$ cat config.mk
export PLATFORM = ihp-sg13g2
export DESIGN_NAME = mul_issue_ctrl
export DESIGN_NICKNAME = d
export VERILOG_FILES = /design/src/rtl/mul_issue_ctrl.sv
export SDC_FILE = /design/constraint.sdc
export NUM_CORES = 1
export LEC_CHECK = 0
export BUFFER_PORTS_ARGS = -buffer_cell sg13g2_buf_2
export CAP_MARGIN = 20
export CORE_ASPECT_RATIO = 0.8
export CORE_MARGIN = 20
export CORE_UTILIZATION = 45
export CTS_CLUSTER_DIAMETER = 120
export CTS_CLUSTER_SIZE = 6
export DETAILED_ROUTE_END_ITERATION = 7
export GPL_ROUTABILITY_DRIVEN = 0
export GPL_TIMING_DRIVEN = 0
export HOLD_SLACK_MARGIN = 0.12
export PLACE_DENSITY = 0.86
export SYNTH_ARGS = -nofsm -noshare
export SYNTH_HDL_FRONTEND = slang
export SYNTH_SLANG_ARGS = --single-unit
$ cat constraint.sdc
create_clock -name clk -period 1.2 [get_ports clk]
set_clock_uncertainty 0.15 [all_clocks]
set_input_delay 0.12 -clock clk [delete_from_list [all_inputs] [get_ports clk]]
set_output_delay 0.12 -clock clk [all_outputs]
set_load 0.005 [all_outputs]
$ cat src/rtl/mul_issue_ctrl.sv
// -----------------------------------------------------------------------------
// mul_issue_ctrl
//
// Front/back-end controller for the iterative radix-4 Booth multiplier core.
// Decodes the 32-bit multiply op, sign/zero-extends the operands to 33 bits,
// issues the op to the core over a valid/ready port, captures the core's
// single-cycle result pulse, selects the low or high product word, and holds
// it for writeback under valid/ready backpressure. Zero operands bypass the
// core. A flush kills whatever op is held or in flight; an op already inside
// the core is allowed to finish and its product is discarded.
//
// Ports
//   clk, reset              clock; synchronous active-high reset
//   in_valid/in_ready       upstream op handshake
//   in_op                   00 MUL, 01 MULH, 10 MULHSU, 11 MULHU
//   in_src1, in_src2        32-bit operands
//   in_tag                  opaque tag, returned with the result
//   flush                   kill any held or in-flight op
//   m_src1, m_src2          33-bit extended operands to the core
//   m_in_valid/m_in_ready   core issue handshake
//   m_out_valid, m_result   core one-cycle result pulse and 64-bit product
//   out_valid/out_ready     writeback handshake
//   out_data, out_tag       selected result word and its tag
// -----------------------------------------------------------------------------
module mul_issue_ctrl #(
  parameter int TAG_W = 5
) (
  input  logic             clk,
  input  logic             reset,
  input  logic             in_valid,
  output logic             in_ready,
  input  logic [1:0]       in_op,
  input  logic [31:0]      in_src1,
  input  logic [31:0]      in_src2,
  input  logic [TAG_W-1:0] in_tag,
  input  logic             flush,
  output logic [32:0]      m_src1,
  output logic [32:0]      m_src2,
  output logic             m_in_valid,
  input  logic             m_in_ready,
  input  logic             m_out_valid,
  input  logic [63:0]      m_result,
  output logic             out_valid,
  input  logic             out_ready,
  output logic [31:0]      out_data,
  output logic [TAG_W-1:0] out_tag
);

  localparam logic [1:0] S_IDLE  = 2'd0;
  localparam logic [1:0] S_ISSUE = 2'd1;
  localparam logic [1:0] S_WAIT  = 2'd2;
  localparam logic [1:0] S_HOLD  = 2'd3;

  localparam logic [1:0] OP_MUL    = 2'b00;
  localparam logic [1:0] OP_MULH   = 2'b01;
  localparam logic [1:0] OP_MULHU  = 2'b11;

  logic [1:0]  state;
  logic        drop;     // the op inside the core was flushed; discard its product
  logic [1:0]  op_q;
  logic [32:0] src1_q;
  logic [32:0] src2_q;

  logic accept;
  logic sgn1;
  logic sgn2;
  logic zero_op;

  // in_ready stays low through WAIT, including a dropped op's WAIT, so the
  // core never holds more than one op and a stale pulse cannot be misattributed.
  assign in_ready = (state == S_IDLE) && !flush;
  assign accept   = in_valid && in_ready;

  assign sgn1    = (in_op != OP_MULHU);
  assign sgn2    = (in_op == OP_MUL) || (in_op == OP_MULH);
  assign zero_op = (in_src1 == 32'd0) || (in_src2 == 32'd0);

  assign m_in_valid = (state == S_ISSUE);
  assign m_src1     = src1_q;
  assign m_src2     = src2_q;
  assign out_valid  = (state == S_HOLD);

  // NOTE: all state here is updated with non-blocking assignments so every
  // flop samples the pre-edge values regardless of statement order.
  always_ff @(posedge clk) begin
    if (reset) begin
      state     <= S_IDLE;
      drop      <= 1'b0;
      op_q      <= 2'b00;
      src1_q    <= '0;
      src2_q    <= '0;
      out_data  <= '0;
      out_tag   <= '0;
    end else begin
      case (state)
        S_IDLE: begin
          if (accept) begin
            op_q    <= in_op;
            out_tag <= in_tag;
            src1_q  <= {sgn1 & in_src1[31], in_src1};
            src2_q  <= {sgn2 & in_src2[31], in_src2};
            if (zero_op) begin
              // Product is zero for every op; skip the core entirely.
              out_data <= '0;
              state    <= S_HOLD;
            end else begin
              state <= S_ISSUE;
            end
          end
        end

        S_ISSUE: begin
          if (m_in_ready) begin
            // Handshake completes this edge even under flush; the core now
            // owns the op, so remember to throw its product away.
            state <= S_WAIT;
            drop  <= flush;
          end else if (flush) begin
            state <= S_IDLE;
          end
        end

        S_WAIT: begin
          if (m_out_valid) begin
            drop <= 1'b0;
            if (drop || flush) begin
              state <= S_IDLE;
            end else begin
              // The core presents the product for this cycle only.
              out_data <= (op_q == OP_MUL) ? m_result[31:0] : m_result[63:32];
              state    <= S_HOLD;
            end
          end else if (flush) begin
            drop <= 1'b1;
          end
        end

        S_HOLD: begin
          // Flush wins over a coincident out_ready: no transfer happens.
          if (flush || out_ready) begin
            state <= S_IDLE;
          end
        end

        default: state <= S_IDLE;
      endcase
    end
  end

endmodule

==> flow_summary.toml, run 1 <==
[outcome]
status = "finished, violations left"
violations = "fanout limit, setup timing"

[global_route]
grt_max_degree = 17
grt_antenna_before_repair = 0
grt_pass1_vias = 6235
grt_usage_pct = 13.1
grt_pass1_wl_um = 50000
grt_overflow = 0

[clocking]
htreeDepth = 4
clock_path_buffers = 2
insertion_delay_ns = 0.30
clk_pin_slew_ns = 0.03
root_buffer = "buf_8"
cts_tree = "done"
cts_sinks = 108
cts_buffers = 17

[drt]
postRouteWirelength_um = 43700
drc_errors = 0
routedWlPerCell_um = 38.5
antenna_left = 0
via_per_inst = 6.18
wl_metal2_um = 21600
wl_metal4_um = 5420
first_pass_iters = 5
metal3_length_um = 16500
drt_iter0_drc = 680
dr_total_vias = 7005

[critical_path]
crit_arrival_ns = 1.44
crit_type = "reg -> reg"
start_kind = "flop"
cp_max_fo = 4
cp.required_ns = 1.21
cp-end-kind = "flop"

[timing]
fmax_mhz = 697
slew_headroom_pct = 86.5
period_share_pct = 120
final-max-slew-violation-count = 0
fin_crit_ns = 1.44
grt_setup_unrepaired = "yes"
drv_fanout = 1
final.setup.worst_slack_ns = -0.236
tightestPinTransition_ns = 0.337
finalSetupViolCount = 102
tns_ns = -7.26
finalHoldViolations = 0

[yosys]
synth_xor_area_share_pct = 0
synth_comb_area_leader = "simple AND/OR/NAND/NOR gates"
synthSimpleGateAreaFrac_pct = 19.5
avgSynthCellArea_um2 = 17.4
synth_cell_type_count = 29
synth-seq-cells = 108
synth_seq_area_share_pct = 54.9
syn_area_mm2 = 0.00963
synth_compound_area_share_pct = 11.3
netlist_instances = 554
muxShareOfSynthArea_pct = 6.22
yosysWarnings = 1

[pwr]
totalPowerFinal_mw = 9.97
cellLeakagePower_nw = 384
power.density_mw_per_mm2 = 546
worst_ir_drop_vdd_v = 0.0450

[run]
cap_violations = 0

[die]
fp.dieW_um = 204
die_area_mm2 = 0.0348
io_pins = 248
tap_cells = 0
start_util_pct = 47.3
core_area_mm2 = 0.0204
rows = 33
die_y_um = 171

[cells_and_area]
n_fill_cell = 458
area_growth_pct = 89.8
n_antenna_cell = 0
drive_gt1_share_pct = 44.5
fin_nets = 1274

[hold_path]
hp-class = "reg -> reg"

[place]
dp_hpwl_um = 21200
io_buffers = 245
[Yosys cell counts, drive strengths merged]
| cell type | instances | area share [%] |
|---|---|---|
| nand3b | 1 | 0.13 |
| and2 | 1 | 0.094 |
| dfrbpq | 108 | 55 |
| o21ai | 35 | 3.3 |
| mux2 | 33 | 6.2 |
| a21o | 2 | 0.26 |
| inv | 34 | 1.9 |
| nand2 | 179 | 13 |
| nor4 | 18 | 3.6 |
| nor3 | 3 | 0.28 |
| nor2 | 7 | 0.57 |
| or3 | 1 | 0.13 |
| and4 | 4 | 0.60 |
| nand3 | 2 | 0.19 |
| nand2b | 1 | 0.094 |
| buf | 40 | 6.0 |
| a22oi | 1 | 0.11 |
| tiehi | 1 | 0.075 |
| a221oi | 2 | 0.30 |
| nor2b | 3 | 0.32 |
| a21oi | 78 | 7.3 |
[flip-flops by register name, summed over array words and instances, names as in the netlist]
| signal | cells |
|---|---|
| out_data | 32 |
| drop | 1 |
| m_src1 | 33 |
| m_src2 | 33 |
| op_q | 2 |
| out_tag | 5 |
| state | 2 |
[area by class of cell]
type                    count  area [µm²]  share of cell area (%)
repair buffers            454        6110                    33.4
flip-flops and latches    108        5290                    29.0
multi-input cells         371        4240                    23.2
plain buffers              38         885                    4.84
tie cells                 108         784                    4.29
clock buffers              17         749                    4.10
inverters                  34         196                    1.07
clock inverters             4        21.8                   0.119
[cells by family (layout without fill, tap and decap cells)]
group	count (synthesis)	count (layout)
multiplexers	33	33
AO/OA/AOI/OAI	118	118
flip-flops	108	108
buffers and inverters	74	547
other	1	108
AND/OR/NAND/NOR	220	220
[metal layers]
| layer | share of wire, % | track usage, % | up-vias |
|---|---|---|---|
| Metal5 | 0.24 | 0 | - |
| Metal4 | 12 | 1.64 | 18 |
| Metal3 | 38 | 18.9 | 606 |
| Metal2 | 50 | 33.8 | 3401 |
| Metal1 | - | - | 2980 |
[stage by stage]
step / hold slack [ns] / util, % / setup slack [ns] / instance area, µm² / instances
after global routing: 0.156 / 89.8 / -0.303 / 18300 / 1134
final: 0.153 / 89.8 / -0.236 / 18300 / 1134
after floorplan: 0.0758 / - / 0.0690 / 10400 / 661
after detailed placement: 0.137 / 63.3 / -0.491 / 12900 / 940
after global placement: 0.135 / 62.0 / -0.253 / 12600 / 906
after CTS: -0.0459 / 81.6 / -0.0674 / 16600 / 1113
[final timing paths]
| kind | startpoint | to | slack, ns | depth (start not counted) |
|---|---|---|---|---|
| worst min-delay path | m_src1[30] | m_src1[30] | 0.15 | 2 |
| worst max-delay path | state[0] | out_data[0] | -0.24 | 9 |
| worst min register to register | m_src1[30] | m_src1[30] | 0.15 | 2 |
| worst max register to register | state[0] | out_data[0] | -0.24 | 9 |
[power by group]
part           switching, mW  internal [mW]  total, mW
clock                   1.14           2.01       3.14
combinational          0.729          0.967       1.70
sequential            0.0692           5.07       5.14
total                   1.93           8.04       9.97
[what timing repair did]
item,in CTS,in global routing
hold endpoints to repair,108,4
hold buffers,141,4
gates resized for setup,110,196
setup buffers,12,21
setup endpoints to repair,106,102
pin swaps,8,61
[critical path, cell delays in order (launching register included)]
cell	delay, ns
dfrbpq_2	0.20
buf_8	0.09
buf_16	0.07
nor4_2	0.14
nor2b_2	0.19
buf_8	0.12
buf_8	0.08
buf_1	0.08
nand2_1	0.09
o21ai_1	0.08
[cells in the final DEF, fill, tap and decap left out, types with 2 or more instances in the layout]
cell type      Yosys  final
buf_16             3     47
dlygate4sd3_1      0    145
a221oi_1           2      2
a21oi_2            0     50
nor2_2             1      2
nor3_1             3      2
a21oi_1           78     28
dfrbpq_1         108    106
mux2_1            33     33
buf_2              7    252
and4_1             4      4
buf_4             11      2
o21ai_1           35     35
nand2_2            0    100
buf_8              5     29
nand2_1          179     79
a21o_1             2      2
inv_4              0      2
nor4_2            14     16
nor2_1             6      5
buf_1             14     34
tiehi              1    108
nand3_1            2      2
nor2b_2            1      2
nor4_1             4      2
inv_1             33     36
dfrbpq_2           0      2
No activity file was read; power rests on OpenSTA's default activity.
==> run 2: changes to the inputs <==
==> constraint.sdc (replaced) <==
create_clock -name clk -period 1.2 [get_ports clk]
set_clock_uncertainty 0.15 [all_clocks]
set_input_delay 0.18 -clock clk [delete_from_list [all_inputs] [get_ports clk]]
set_output_delay 0.18 -clock clk [all_outputs]
set_load 0.005 [all_outputs]
==> run 2 against run 1 <==
Effect of this change:
- the flow still finishes with violations (fanout limit, setup timing)
- power decreased by 1.3%
- sequential cell count unchanged
- cell count decreased by 0.62%
- clock power about the same
- maximum frequency increased by 3.6%
- first-iteration DRC count decreased by 7.8%
- core utilization decreased by 2.0 points
- design area decreased by 2.2%
- non-clock buffer count decreased by 7
- global-route usage increased by 0.54 points
- register-to-register slack improved by 0.08 ns
- routed wire length decreased by 4.4%
- largest cell class unchanged
==> flow_summary.toml, run 2 (synthesized netlist as in run 1, its figures left out) <==
[critical_path]
crit_arrival_ns = 1.39
crit_path_end = "out_data[8]"
cp_slowest_stage_delay_ns = 0.22
r2r_slack_ns = -0.16
r2r_end = "out_data[8]"
slowest_stage = "and4_1"
startpoint = "in_src2[17]"
cp_max_fo = 8
worstRegToRegCells = 9
crit_type = "in -> reg"
cp.required_ns = 1.21
rr_startpoint = "state[0]"
cp-end-kind = "flop"
crit_chain = "buf_2 -> nor4_2 -> and4_1 -> a22oi_1 -> o21ai_1 -> buf_8 -> buf_16 -> buf_8 -> o21ai_1"
start_kind = "primary input"

[clocking]
cts_buffers = 17
insertion_delay_ns = 0.30
cts_sinks = 108
cts_tree = "done"
htreeDepth = 4
clk_pin_slew_ns = 0.03
clock_path_buffers = 2
root_buffer = "buf_8"

[die]
die_area_mm2 = 0.0348
fp.dieW_um = 204
die_y_um = 171
core_area_mm2 = 0.0204
io_pins = 248
tap_cells = 0
start_util_pct = 47.3
rows = 33

[timing]
drv_fanout = 1
fin_crit_ns = 1.39
tightestPinTransition_ns = 0.278
final.setup.worst_slack_ns = -0.186
finalSetupViolCount = 94
period_share_pct = 116
tns_ns = -5.87
slew_headroom_pct = 88.9
finalHoldViolations = 0
fmax_mhz = 721
final-max-slew-violation-count = 0
grt_setup_unrepaired = "yes"

[cells_and_area]
layout_commonest_cell = "buf_2"
area_growth_pct = 85.6
layoutNonFillerInstCount = 1127
fin_area_mm2 = 0.0179
fin_nets = 1267
most-common-layout-cells = "buf_2, dlygate4sd3_1, tiehi"
drive_gt1_share_pct = 42.9
fin_util_pct = 87.8
n_antenna_cell = 0

[pwr]
p_sw_share_pct = 19.0
seqPwrFrac_pct = 52.2
p_int_mw = 7.98
p_comb_share_pct = 16.2
totalPowerFinal_mw = 9.85
cellLeakagePower_nw = 388
worst_ir_drop_vdd_v = 0.00479
power.density_mw_per_mm2 = 551
pwr-share-clk_pct = 31.6
p_sw_mw = 1.87

[drt]
drt_iter0_drc = 627
highest-signal-layer = "Metal5"
wl_metal4_um = 5050
metal3_length_um = 16200
first_pass_iters = 5
antenna_left = 0
dr_total_vias = 6893
via_per_inst = 6.12
wl_metal2_um = 20200
routedWlPerCell_um = 37.0
drc_errors = 0
postRouteWirelength_um = 41800

[place]
dp_hpwl_um = 21200
place_area_mm2 = 0.0129
placed_cells = 940
io_buffers = 245

[run]
cap_violations = 0

[global_route]
grt_max_degree = 17
grt_usage_pct = 13.6
grt_antenna_before_repair = 0
grt_pass1_vias = 6325
grt_overflow = 0
grt_pass1_wl_um = 51800

[outcome]
violations = "fanout limit, setup timing"
status = "finished, violations left"

[hold_path]
hp-class = "in -> reg"
run 2: what timing repair did:
action | in CTS | in global routing
hold endpoints to repair | 108 | 4
pin swaps | 10 | 27
gates resized for setup | 115 | 157
setup endpoints to repair | 106 | 103
hold buffers | 140 | 4
setup buffers | 14 | 13
run 2: final cells by class:
cell class / instances / area (µm²)
timing repair buffer: 446 / 5890
sequential: 108 / 5290
multi-input combinational: 371 / 4160
fill: 528 / 2480
buffer: 39 / 784
tie: 108 / 784
clock buffer: 17 / 749
inverter: 34 / 196
clock inverter: 4 / 21.8
run 2: power groups by stage:
stage	Clock, mW	Combinational (mW)	Sequential [mW]
after floorplan	0	0.419	5.16
after global placement	0	0.800	5.16
after detailed placement	0	0.844	5.16
after CTS	3.07	1.24	5.12
after global routing	3.24	1.67	5.14
final	3.11	1.60	5.14
run 2: worst max-delay path, delay by kind of cell:
kind / cells / cell delay (ns)
AO/OA/AOI/OAI: 3 / 0.43
AND/OR/NAND/NOR: 2 / 0.41
buffers and inverters: 4 / 0.36
run 2: metal layers:
layer / up-vias / global-route usage (%)
Metal4: 34 / 1.32
Metal1: 2950 / -
Metal3: 608 / 19.4
Metal2: 3301 / 35.8
Metal5: - / 0.0993
run 2: how the worst min path moves through the flow:
| stage | slack, ns | depth (start not counted) | from | endpoint |
|---|---|---|---|---|
| after floorplan | 0.13 | 2 | m_src1[32] | m_src1[32] |
| after global placement | 0.14 | 2 | m_src2[8] | m_src2[8] |
| after detailed placement | 0.14 | 2 | out_data[18] | out_data[18] |
| after CTS | 0.01 | 3 | flush | state[0] |
| after global routing | 0.12 | 4 | flush | state[1] |
| final | 0.13 | 4 | flush | state[1] |
run 2: stage by stage:
step | setup WS [ns] | hold slack [ns]
finish | -0.186 | 0.132
CTS | -0.0678 | 0.0141
global route | -0.210 | 0.123
global placement | -0.313 | 0.135
floorplan | 0.00897 | 0.131
detailed placement | -0.551 | 0.137
==> run 3: changes to the inputs <==
--- a/config.mk
+++ b/config.mk
@@ -17,6 +17,7 @@
 export GPL_TIMING_DRIVEN = 0
 export HOLD_SLACK_MARGIN = 0.12
 export PLACE_DENSITY = 0.86
+export REMOVE_ABC_BUFFERS = 1
 export SYNTH_ARGS = -nofsm -noshare
 export SYNTH_HDL_FRONTEND = slang
 export SYNTH_SLANG_ARGS = --single-unit
==> run 3 against run 2 <==
Effect of this change:
- the run still ends with fanout limit, setup timing unresolved
- first-iteration DRC count decreased by 23%
- sequential power about the same
- combinational power decreased by 13%
- critical path depth increased by 1
- clock power about the same
- die area unchanged
- routed wire length decreased by 14%
- maximum frequency decreased by 0.81%
- hold slack improved by 0.0099 ns
- global-route usage decreased by 1.3 points
- sequential cell count unchanged
- sequential share of layout area increased by 1.8 points
- critical endpoint is now out_data[7]
- largest cell class unchanged
==> flow_summary.toml, run 3 (synthesized netlist as in run 1, its figures left out) <==
[pwr]
cellLeakagePower_nw = 411
power.density_mw_per_mm2 = 571
worst_ir_drop_vdd_v = 0.0177

[timing]
fin_crit_ns = 1.40
tightestPinTransition_ns = 0.304
grt_setup_unrepaired = "yes"
finalSetupViolCount = 78
final-max-slew-violation-count = 0
drv_fanout = 1
fmax_mhz = 715
final.setup.worst_slack_ns = -0.198
fin_hold_ws_ns = 0.142
finalHoldViolations = 0
period_share_pct = 116
slew_headroom_pct = 87.9

[cells_and_area]
most-common-layout-cells = "buf_2, nand2_1, dlygate4sd3_1"
layout_commonest_cell = "buf_2"
seq_area_mm2 = 0.00530
drive_gt1_share_pct = 36.8
fin_nets = 1248
n_fill_cell = 672
n_antenna_cell = 0
area_growth_pct = 74.9
fin_area_mm2 = 0.0168
multi_input_area_mm2 = 0.00392

[global_route]
grt_usage_pct = 12.3
grt_pass1_wl_um = 47600
grt_antenna_before_repair = 0
grt_overflow = 0
grt_max_degree = 17
grt_pass1_vias = 6165

[place]
place_area_mm2 = 0.0125
dp_hpwl_um = 20900
io_buffers = 247

[clocking]
htreeDepth = 4
clock_path_buffers = 2
cts_sinks = 108
root_buffer = "buf_8"
clk_pin_slew_ns = 0.03
cts_buffers = 17
cts_tree = "done"
insertion_delay_ns = 0.29

[critical_path]
cp.required_ns = 1.21
cp-end-kind = "flop"
crit_arrival_ns = 1.41
start_kind = "flop"
crit_type = "reg -> reg"
cp_max_fo = 6

[run]
cap_violations = 0

[die]
rows = 33
die_y_um = 171
fp.dieW_um = 204
tap_cells = 0
start_util_pct = 47.3
core_area_mm2 = 0.0204
io_pins = 248
die_area_mm2 = 0.0348

[drt]
drc_errors = 0
antenna_left = 0
drt_iter0_drc = 484
via_per_inst = 5.66
routedWlPerCell_um = 32.5
dr_total_vias = 6267
postRouteWirelength_um = 36000
first_pass_iters = 5

[outcome]
violations = "fanout limit, setup timing"
status = "finished, violations left"

[hold_path]
hp-class = "reg -> reg"
-- run 3: cell types whose count changed in the layout (fill, tap and decap cells not counted), moves of 2 or more --
cell	change
a21oi_1	+13
a21oi_2	-13
buf_1	-2
buf_16	-11
buf_2	+8
buf_4	+5
buf_8	-16
dlygate4sd3_1	-3
nand2_1	+50
nand2_2	-50
-- run 3: power by group --
| part | switching, mW | internal (mW) |
|---|---|---|
| Clock | 1.09 | 2.01 |
| Sequential | 0.0686 | 5.07 |
| Combinational | 0.589 | 0.799 |
| Total | 1.75 | 7.87 |
-- run 3: layout make-up --
| class | instances | area share, % |
|---|---|---|
| Timing Repair Buffer | 466 | 34.9 |
| Inverter | 34 | 1.21 |
| Multi-Input combinational cell | 371 | 23.3 |
| Sequential cell | 108 | 31.4 |
| Tie cell | 108 | 4.65 |
| Clock inverter | 4 | 0.129 |
| Clock buffer | 17 | 4.45 |
-- run 3: per-layer routing --
layer | GRT usage (%) | wire [µm] | up-vias | share of wire [%]
Metal1 | - | - | 2912 | -
Metal4 | 1.41 | 3370 | 8 | 9.4
Metal2 | 33.8 | 19500 | 2945 | 54
Metal3 | 16.4 | 13000 | 402 | 36
Metal5 | 0 | 86 | - | 0.24
-- run 3: what timing repair did --
action / 4_1_cts / 5_1_grt
resized for setup: 82 / 111
pin swaps: 9 / 27
hold buffers: 141 / 0
endpoints found under the hold margin: 108 / 0
setup endpoints to repair: 109 / 98
setup buffers: 13 / 11
-- run 3: critical path, stage by stage, from the launching register on --
cell and delay, ns:
dfrbpq_2 0.19, buf_8 0.08, inv_8 0.02, nand3_1 0.11
buf_2 0.12, buf_8 0.07, o21ai_1 0.11, buf_4 0.16
buf_16 0.09, buf_2 0.08, o21ai_1 0.07
-- run 3: through the flow --
stage          util [%]  TNS (ns)  cells  total power [mW]  setup WS (ns)
6_report           82.8     -7.27   1108              9.62         -0.198
5_1_grt            82.8    -11.74   1108              9.83         -0.245
4_1_cts            78.8     -2.76   1098              9.34        -0.0914
3_5_place_dp       61.3    -43.86    924              5.94         -0.866
3_3_place_gp       59.3   -292.42    868              5.90          -4.27
2_1_floorplan         -   -154.58    621              5.49          -2.36
-- run 3: final timing paths --
path,to,slack [ns],start,cells past startpoint
setup reg to reg,out_data[7],-0.20,state[0],10
hold reg to reg,m_src2[12],0.14,m_src2[12],2
setup / recovery,out_data[7],-0.20,state[0],10
hold / removal,m_src2[12],0.14,m_src2[12],2
